## src/rtl/bop_range_tracker.sv

```systemverilog
// Contiguous-store run tracker with a circular range buffer and chained-load alarm.
// Optional feature macro: BOP_DESCENDING_RUN_EN (runs may also grow downwards).
module bop_range_tracker #(
  parameter int ADDR_W      = 32,
  parameter int NUM_TRK     = 2,
  parameter int RANGE_DEPTH = 8,
  parameter int MIN_RUN     = 32,
  parameter int TIMEOUT     = 10
) (
  input  logic                         clk_i,
  input  logic                         rst_ni,
  input  logic                         clear_i,
  input  logic                         en_i,
  input  logic                         valid_i,
  input  logic [ADDR_W-1:0]            pc_i,
  input  logic                         is_store_i,
  input  logic                         is_load_i,
  input  logic [1:0]                   size_i,
  input  logic [ADDR_W-1:0]            addr_i,
  input  logic [4:0]                   rs1_i,
  input  logic [4:0]                   rd_i,
  output logic                         hit_o,
  output logic                         alarm_o,
  output logic [$clog2(RANGE_DEPTH):0] entries_o,
  output logic                         evict_o
);

  localparam int IDX_W = (NUM_TRK > 1) ? $clog2(NUM_TRK) : 1;
  localparam int PTR_W = $clog2(RANGE_DEPTH);
  localparam int ENT_W = PTR_W + 1;
  localparam int AGE_W = $clog2(TIMEOUT + 1);

  typedef struct packed {
    logic              active;
    logic [ADDR_W-1:0] start;
    logic [ADDR_W-1:0] last;
    logic [1:0]        lsize;
    logic [31:0]       count;
    logic [AGE_W-1:0]  age;
  } trk_t;

  trk_t              trk_q [NUM_TRK];
  trk_t              trk_d [NUM_TRK];
  logic [ADDR_W-1:0] rb_start_q [RANGE_DEPTH];
  logic [ADDR_W-1:0] rb_end_q   [RANGE_DEPTH];
  logic [PTR_W-1:0]  wptr_q, wptr_d;
  logic [ENT_W-1:0]  entries_q, entries_d;
  logic [ADDR_W-1:0] last_pc_q, last_pc_d;
  logic              last_hit_q, last_hit_d;
  logic [4:0]        last_rd_q, last_rd_d;
  logic              hit_q, hit_d;
  logic              alarm_q, alarm_d;
  logic              evict_q, evict_d;

  logic              accept, trk_store, do_evict, load_hit;
  logic [ADDR_W-1:0] bytes_a;
  logic [31:0]       bytes_c;
  logic              match_found, match_desc, idle_found, retire_found;
  logic [IDX_W-1:0]  match_idx, idle_idx, victim_idx, retire_idx, alloc_idx;
  logic              commit_req, commit_en;
  logic [ADDR_W-1:0] commit_start, commit_last, commit_end;
  logic [1:0]        commit_lsize;
  logic [31:0]       commit_count;

  // NOTE: every variable written here gets a default first so no path leaves it unassigned (no latches).
  always_comb begin
    trk_d        = trk_q;
    wptr_d       = wptr_q;
    entries_d    = entries_q;
    last_pc_d    = last_pc_q;
    last_hit_d   = last_hit_q;
    last_rd_d    = last_rd_q;
    hit_d        = hit_q;
    alarm_d      = alarm_q;
    evict_d      = 1'b0;
    match_found  = 1'b0;
    match_desc   = 1'b0;
    match_idx    = '0;
    idle_found   = 1'b0;
    idle_idx     = '0;
    victim_idx   = '0;
    retire_found = 1'b0;
    retire_idx   = '0;
    alloc_idx    = '0;
    commit_req   = 1'b0;
    commit_start = '0;
    commit_last  = '0;
    commit_lsize = '0;
    commit_count = '0;
    load_hit     = 1'b0;

    accept    = valid_i && en_i && (pc_i != last_pc_q);
    // Stack/frame-pointer stores are spills, not buffer fills.
    trk_store = accept && is_store_i && (size_i != 2'd3) && (rs1_i != 5'd2) && (rs1_i != 5'd8);
    bytes_a   = ADDR_W'(1) << size_i;
    bytes_c   = 32'd1 << size_i;

    for (int i = 0; i < NUM_TRK; i++) begin
      if (trk_store && !match_found && trk_q[i].active) begin
        if (trk_q[i].last + (ADDR_W'(1) << trk_q[i].lsize) == addr_i) begin
          match_found = 1'b1;
          match_idx   = IDX_W'(i);
        end
`ifdef BOP_DESCENDING_RUN_EN
        else if (trk_q[i].start - bytes_a == addr_i) begin
          match_found = 1'b1;
          match_desc  = 1'b1;
          match_idx   = IDX_W'(i);
        end
`endif
      end
      if (!idle_found && !trk_q[i].active) begin
        idle_found = 1'b1;
        idle_idx   = IDX_W'(i);
      end
      if (trk_q[i].age < trk_q[victim_idx].age) victim_idx = IDX_W'(i);
      // A tracker being extended by this cycle's store is not timed out.
      if (!retire_found && trk_q[i].active && (trk_q[i].age == '0) &&
          !(match_found && match_idx == IDX_W'(i))) begin
        retire_found = 1'b1;
        retire_idx   = IDX_W'(i);
      end
    end
    do_evict = trk_store && !match_found && !idle_found;

    if (accept && !trk_store) begin
      for (int i = 0; i < NUM_TRK; i++) begin
        if (trk_q[i].active && (trk_q[i].age != '0)) trk_d[i].age = trk_q[i].age - AGE_W'(1);
      end
    end

    if (do_evict) begin
      commit_req   = 1'b1;
      commit_start = trk_q[victim_idx].start;
      commit_last  = trk_q[victim_idx].last;
      commit_lsize = trk_q[victim_idx].lsize;
      commit_count = trk_q[victim_idx].count;
      evict_d      = 1'b1;
    end else if (retire_found) begin
      commit_req   = 1'b1;
      commit_start = trk_q[retire_idx].start;
      commit_last  = trk_q[retire_idx].last;
      commit_lsize = trk_q[retire_idx].lsize;
      commit_count = trk_q[retire_idx].count;
      trk_d[retire_idx].active = 1'b0;
    end

    if (match_found) begin
      if (match_desc) begin
        trk_d[match_idx].start = addr_i;
      end else begin
        trk_d[match_idx].last  = addr_i;
        trk_d[match_idx].lsize = size_i;
      end
      trk_d[match_idx].count = trk_q[match_idx].count + bytes_c;
      trk_d[match_idx].age   = AGE_W'(TIMEOUT);
    end else if (trk_store) begin
      alloc_idx                = idle_found ? idle_idx : victim_idx;
      trk_d[alloc_idx].active  = 1'b1;
      trk_d[alloc_idx].start   = addr_i;
      trk_d[alloc_idx].last    = addr_i;
      trk_d[alloc_idx].lsize   = size_i;
      trk_d[alloc_idx].count   = bytes_c;
      trk_d[alloc_idx].age     = AGE_W'(TIMEOUT);
    end

    commit_en  = commit_req && (commit_count > 32'(MIN_RUN));
    commit_end = commit_last + (ADDR_W'(1) << commit_lsize) - ADDR_W'(1);
    if (commit_en) begin
      wptr_d    = wptr_q + PTR_W'(1);
      entries_d = (entries_q == ENT_W'(RANGE_DEPTH)) ? entries_q : entries_q + ENT_W'(1);
    end
    if (accept) last_pc_d = pc_i;

    // Lookup sees only the registered buffer, so a same-cycle commit is invisible.
    for (int j = 0; j < RANGE_DEPTH; j++) begin
      if ((ENT_W'(j) < entries_q) && (rb_start_q[j] <= addr_i) && (addr_i <= rb_end_q[j]))
        load_hit = 1'b1;
    end
    if (valid_i && is_load_i) begin
      hit_d = load_hit;
      if (load_hit) begin
        if (last_hit_q && (rs1_i == last_rd_q)) alarm_d = 1'b1;
        last_hit_d = 1'b1;
        last_rd_d  = rd_i;
      end else begin
        last_hit_d = 1'b0;
        last_rd_d  = '0;
      end
    end

    if (clear_i) begin
      for (int i = 0; i < NUM_TRK; i++) trk_d[i] = '0;
      commit_en  = 1'b0;
      wptr_d     = '0;
      entries_d  = '0;
      last_pc_d  = '0;
      last_hit_d = 1'b0;
      last_rd_d  = '0;
      hit_d      = 1'b0;
      alarm_d    = 1'b0;
      evict_d    = 1'b0;
    end
  end

  // NOTE: sequential state uses non-blocking assignments only; the blocking ones above are combinational.
  always_ff @(posedge clk_i or negedge rst_ni) begin
    if (!rst_ni) begin
      for (int i = 0; i < NUM_TRK; i++) trk_q[i] <= '0;
      wptr_q     <= '0;
      entries_q  <= '0;
      last_pc_q  <= '0;
      last_hit_q <= 1'b0;
      last_rd_q  <= '0;
      hit_q      <= 1'b0;
      alarm_q    <= 1'b0;
      evict_q    <= 1'b0;
    end else begin
      trk_q      <= trk_d;
      wptr_q     <= wptr_d;
      entries_q  <= entries_d;
      last_pc_q  <= last_pc_d;
      last_hit_q <= last_hit_d;
      last_rd_q  <= last_rd_d;
      hit_q      <= hit_d;
      alarm_q    <= alarm_d;
      evict_q    <= evict_d;
    end
  end

  // NOTE: the range storage has no reset; entries_q gates every read, so stale contents never match.
  always_ff @(posedge clk_i) begin
    if (commit_en) begin
      rb_start_q[wptr_q] <= commit_start;
      rb_end_q[wptr_q]   <= commit_end;
    end
  end

  assign hit_o     = hit_q;
  assign alarm_o   = alarm_q;
  assign entries_o = entries_q;
  assign evict_o   = evict_q;

endmodule

```

## config.mk

```make
export PLATFORM = asap7
export DESIGN_NAME = bop_range_tracker
export DESIGN_NICKNAME = d
export VERILOG_FILES = /design/src/rtl/bop_range_tracker.sv
export SDC_FILE = /design/constraint.sdc
export NUM_CORES = 2
export LEC_CHECK = 0
export ABC_AREA = 1
export BUFFER_PORTS_ARGS = -buffer_cell BUFx2_ASAP7_75t_R
export CORE_UTILIZATION = 45
export CORNER = BC
export DETAILED_ROUTE_END_ITERATION = 7
export PLACE_DENSITY = 0.74
export SETUP_SLACK_MARGIN = 10.0
export SLEW_MARGIN = 0
export SYNTH_ARGS = -nofsm -noshare
export SYNTH_HDL_FRONTEND = slang
export SYNTH_SLANG_ARGS = --single-unit
```

## constraint.sdc

```tcl
# times in ps, capacitances in fF
create_clock -name clk_i -period 760 [get_ports clk_i]
set_input_delay 76 -clock clk_i [delete_from_list [all_inputs] [get_ports clk_i]]
set_output_delay 76 -clock clk_i [all_outputs]
set_load 0.5 [all_outputs]
```

==> metrics.md <==
| Metric | Value |
|---|---|
| # DRC | `0` |
| CP max stage cell | `DFFASRHQNx1` |
| CP Launch Type | `flop` |
| Total Nets Final | `6745` |
| Main flop type after synthesis | `DFFHQNx1` |
| Routed WL | `~20000 µm` |
| Simple-gate share of the synthesized area | `a little over a quarter` |
| Final ANT Viol Nets | `0` |
| Sequential fraction of the synthesis area | `roughly 31%` |
| Die area | `between 1500 and 2000 µm²` |
| Port bufs | `~90` |
| M2 Use GR | `between 20 and 30%` |
| Die Width | `between 40 and 50 µm` |
| Layout area overhead | `3.53%` |
| Unique masters post-synth | `47` |
| Adder-cell area share of the yosys netlist | `1.09%` |
| Synth warnings | `1` |
| Iter 0 DRT Violations | `roughly 1300` |
| Kind of critical path | `flop to flop` |
| Clock Pin Slew Worst Setup and Hold Paths | `roughly 15 ps` |
| CP dominant cell by count | `AOI21x1` |
| Largest family of logic cells by synthesized area | `simple AND/OR/NAND/NOR gates` |
| Bufs and invs on worst path | `6` |
| Fin util | `a little under half` |
| Global Route M4 Usage | `3.65%` |
| Clock Latency Late Sink | `~83 ps` |
| Avg Vias per Cell | `~8.3` |
| GP Congestion | `0.645` |
| Busiest grt layer | `M2` |
| Xor and xnor area share after synthesis | `6.98%` |
| DR WL M3 | `about 10000 µm` |
| DR WL M4 | `just under 3000 µm` |
| Slew Limit Headroom | `a little over a fifth` |
| Mapped Area | `~790 µm²` |
| Register area | `245 µm²` |
| Final Power | `approximately 3.3 mW` |
| Layout cell share with drive strength beyond 1 | `around 20%` |
| Status | `finished clean` |
| Routed vias | `around 60000` |
| Setup Viol. Count Final | `0` |
| Vert. Die Dim | `around 44 µm` |
| Site Rows | `approximately 150` |
| CP max stage delay | `around 69 ps` |
| CP endpoint kind | `flop` |
| Pre-antenna DRT Iters | `6` |
| Cells after Synth | `6553` |
| Cts bufs inserted | `43` |
| Max-slew violations | `0` |
| Root buffer cell | `BUFx8` |
| Worst r2r path cells | `31` |
| Placed cells | `between 6000 and 7000` |
| GRT overflow | `0` |
| Worst Skew | `11.1 ps` |
| H-tree depth | `2` |
| CP top delay family | `simple AND/OR/NAND/NOR gates` |
| Final Critical Period | `approximately 730 ps` |
| CTS tree | `built` |
| Maximum fanout along the worst path | `26` |
| Max Freq | `approximately 1400 MHz` |
| Global-route wire length before repair | `~30000 µm` |
| Final Hold Vio Count | `0` |
| R2R setup slack | `33 ps` |
| Pwr per Cell Area | `4070 nW/µm²` |
| Critical path data required time | `approximately 820 ps` |
| Final HPWL DP | `around 15000 µm` |
| Max Cap Viol | `0` |
| Slew @ Worst Pin | `around 250 ps` |
| P_leak | `512 nW` |
| Vias in the first global route | `slightly above 50000` |
| Unrepaired setup endpoints after global routing | `no` |
| Fill cells | `8407` |
| Final TNS setup | `0 ps` |
| Max Root-Sink Buffers | `3` |
| Syn avg cell area | `around 0.12 µm²` |
| Area of the multi-input gates | `between 400 and 500 µm²` |
| Clk sinks | `765` |
| Worst r2r dst | `rb_end_q[4][31]` |
| GR M3 Demand/Resource | `~25%` |
| Hold path startpoint | `pc_i[11]` |
| Worst Hold Class | `input port to flop` |
| Async SR Flop Fraction | `between 30 and 40%` |
| WHS | `between 10 and 15 ps` |
| Number of synthesized register bits | `765` |
| Non-Filler Instances | `approximately 7000` |
| Placeable Area | `between 1500 and 2000 µm²` |
| DRT M2 WL | `about 6800 µm` |
| Hold path endpoint | `last_pc_q[11]` |
| Largest net degree at the start of global routing | `110` |
| I/O pins | `90` |
| N_diodes | `0` |
| Worst vdd rail ir drop | `roughly 2.3 mV` |
| Compound-Gate Fraction of Synth Area | `between 20% and 30%` |
| Critical R2R Launch | `trk_q[140]` |
| All-layer global routing usage | `around 12%` |
| DR WL/cell | `2.82 µm` |
| Worst EP arrival | `roughly 800 ps` |
| WHS Path Cells | `2` |
| Fin crit share | `between 90% and 100%` |
| Initial Util | `45.3%` |
## cell type report
cell class	instances	area share [%]
repair buffers	209	2.22
inverters	888	4.80
clock buffers	61	1.94
tie cells	253	1.36
multi-input cells	4500	58.1
flip-flops and latches	765	30.1
well taps	386	1.38
clock inverters	15	0.136
## kinds of logic (layout without fill, tap and decap cells)
family | Yosys count | count (layout)
other | 1 | 253
flip-flops | 765 | 765
buffers and inverters | 1287 | 1173
XOR/XNOR | 342 | 342
adder cells (fa/ha/maj) | 64 | 64
AND/OR/NAND/NOR | 2326 | 2326
AO/OA/AOI/OAI | 1768 | 1768
## cells in the final DEF (no fill, tap or decap), drive strengths merged, types with 41 or more instances in the layout
master and count:
OR5 45, AO221 41, OA21 93, NAND2 520, XOR2 254, OAI21 193
AO22 148, MAJ 62, AND2 329, AOI21 261, AOI22 42, XNOR2 88
INV 903, OA211 109, AO21 643, OR4 43, DFFASRHQN 253, AND5 43
AO32 168, BUF 270, AND3 225, AND4 42, TIEHI 253, DFFHQN 512
NAND3 62, NOR2 941
## worst reg2reg max path, delay by kind of cell (launching register included)
kind,cells,stage delay (ps)
simple gates,17,305
buf+inv,6,177
compound gates,7,128
flops,1,69
xor+xnor,1,33
## worst max path at each step
stage | start | end | depth (start not counted)
floorplan | trk_q[144] | rb_end_q[0][25] | 32
global placement | trk_q[139] | rb_end_q[7][23] | 29
detailed placement | trk_q[139] | rb_end_q[7][23] | 29
CTS | trk_q[139] | rb_end_q[5][23] | 29
global route | trk_q[140] | rb_end_q[4][27] | 31
finish | trk_q[140] | rb_end_q[4][31] | 31
## synthesized netlist by cell type (4+ instances only)
master         n  area, µm²
AND3x1       225       19.7
OR4x1         43       4.39
AND4x1        42       4.29
INVx1        877       38.4
AOI22x1       42       6.12
AND2x2       328       28.7
DFFHQNx1     512        149
AOI21x1      261       30.4
BUFx6f         7       1.02
XNOR2x2       88       14.1
AO221x1       41       5.98
AO22x1       148       19.4
OAI22x1       25       3.65
OR5x1         45       5.25
NOR3x1        27       4.33
AOI221x1       5       1.02
AND5x1        43       5.02
OAI21x1      193       22.5
OA22x2        18       2.62
NAND2x1      512       44.8
BUFx2        378       27.6
XOR2x2       251       40.3
INVx2          8      0.467
AOI211x1      22       3.85
NOR2x1       938       82.1
NAND3x2        4       1.17
OR3x1          9      0.787
OA21x2        93       9.49
BUFx3         12       1.05
MAJx2         62       8.14
NAND3x1       58       9.30
NAND2x2        8       1.17
OR2x2         39       3.41
AO21x1       643       56.2
DFFASRHQNx1  253       95.9
AO32x1       168       19.6
OA211x2      109       12.7
## stage by stage
stage	area, µm²	setup slack [ps]
2_1_floorplan	798	155
3_3_place_gp	795	48.4
3_5_place_dp	795	40.2
4_1_cts	813	27.2
5_1_grt	814	22.7
6_report	814	33.0
## power breakdown
part | total (mW) | internal, mW | leakage, nW | switching, mW
clock network | 1.15 | 0.585 | 16.2 | 0.563
registers | 1.35 | 1.33 | 92.8 | 0.0267
logic | 0.814 | 0.297 | 403 | 0.516
total | 3.32 | 2.21 | 512 | 1.11
## layer usage
| metal | up-vias | part of all wire, % |
|---|---|---|
| M7 | - | 0 |
| M6 | 2 | 0.055 |
| M5 | 14 | 2.3 |
| M4 | 293 | 15 |
| M3 | 4289 | 49 |
| M2 | 32100 | 34 |
| M1 | 21700 | - |
## registers in the layout, summed over array words and instances, names as in the netlist
name        flops
wptr_q          3
rb_end_q      256
last_rd_q       5
evict_o         1
last_pc_q      32
trk_q         206
rb_start_q    256
hit_o           1
alarm_o         1
entries_o       4
## repair_timing
item,4_1_cts,5_1_grt
hold buffers,16,1
setup endpoints to repair,0,22
resized for setup,0,2
hold endpoints to repair,16,5
setup buffers,0,9
Power figures use the tool's default switching activity.
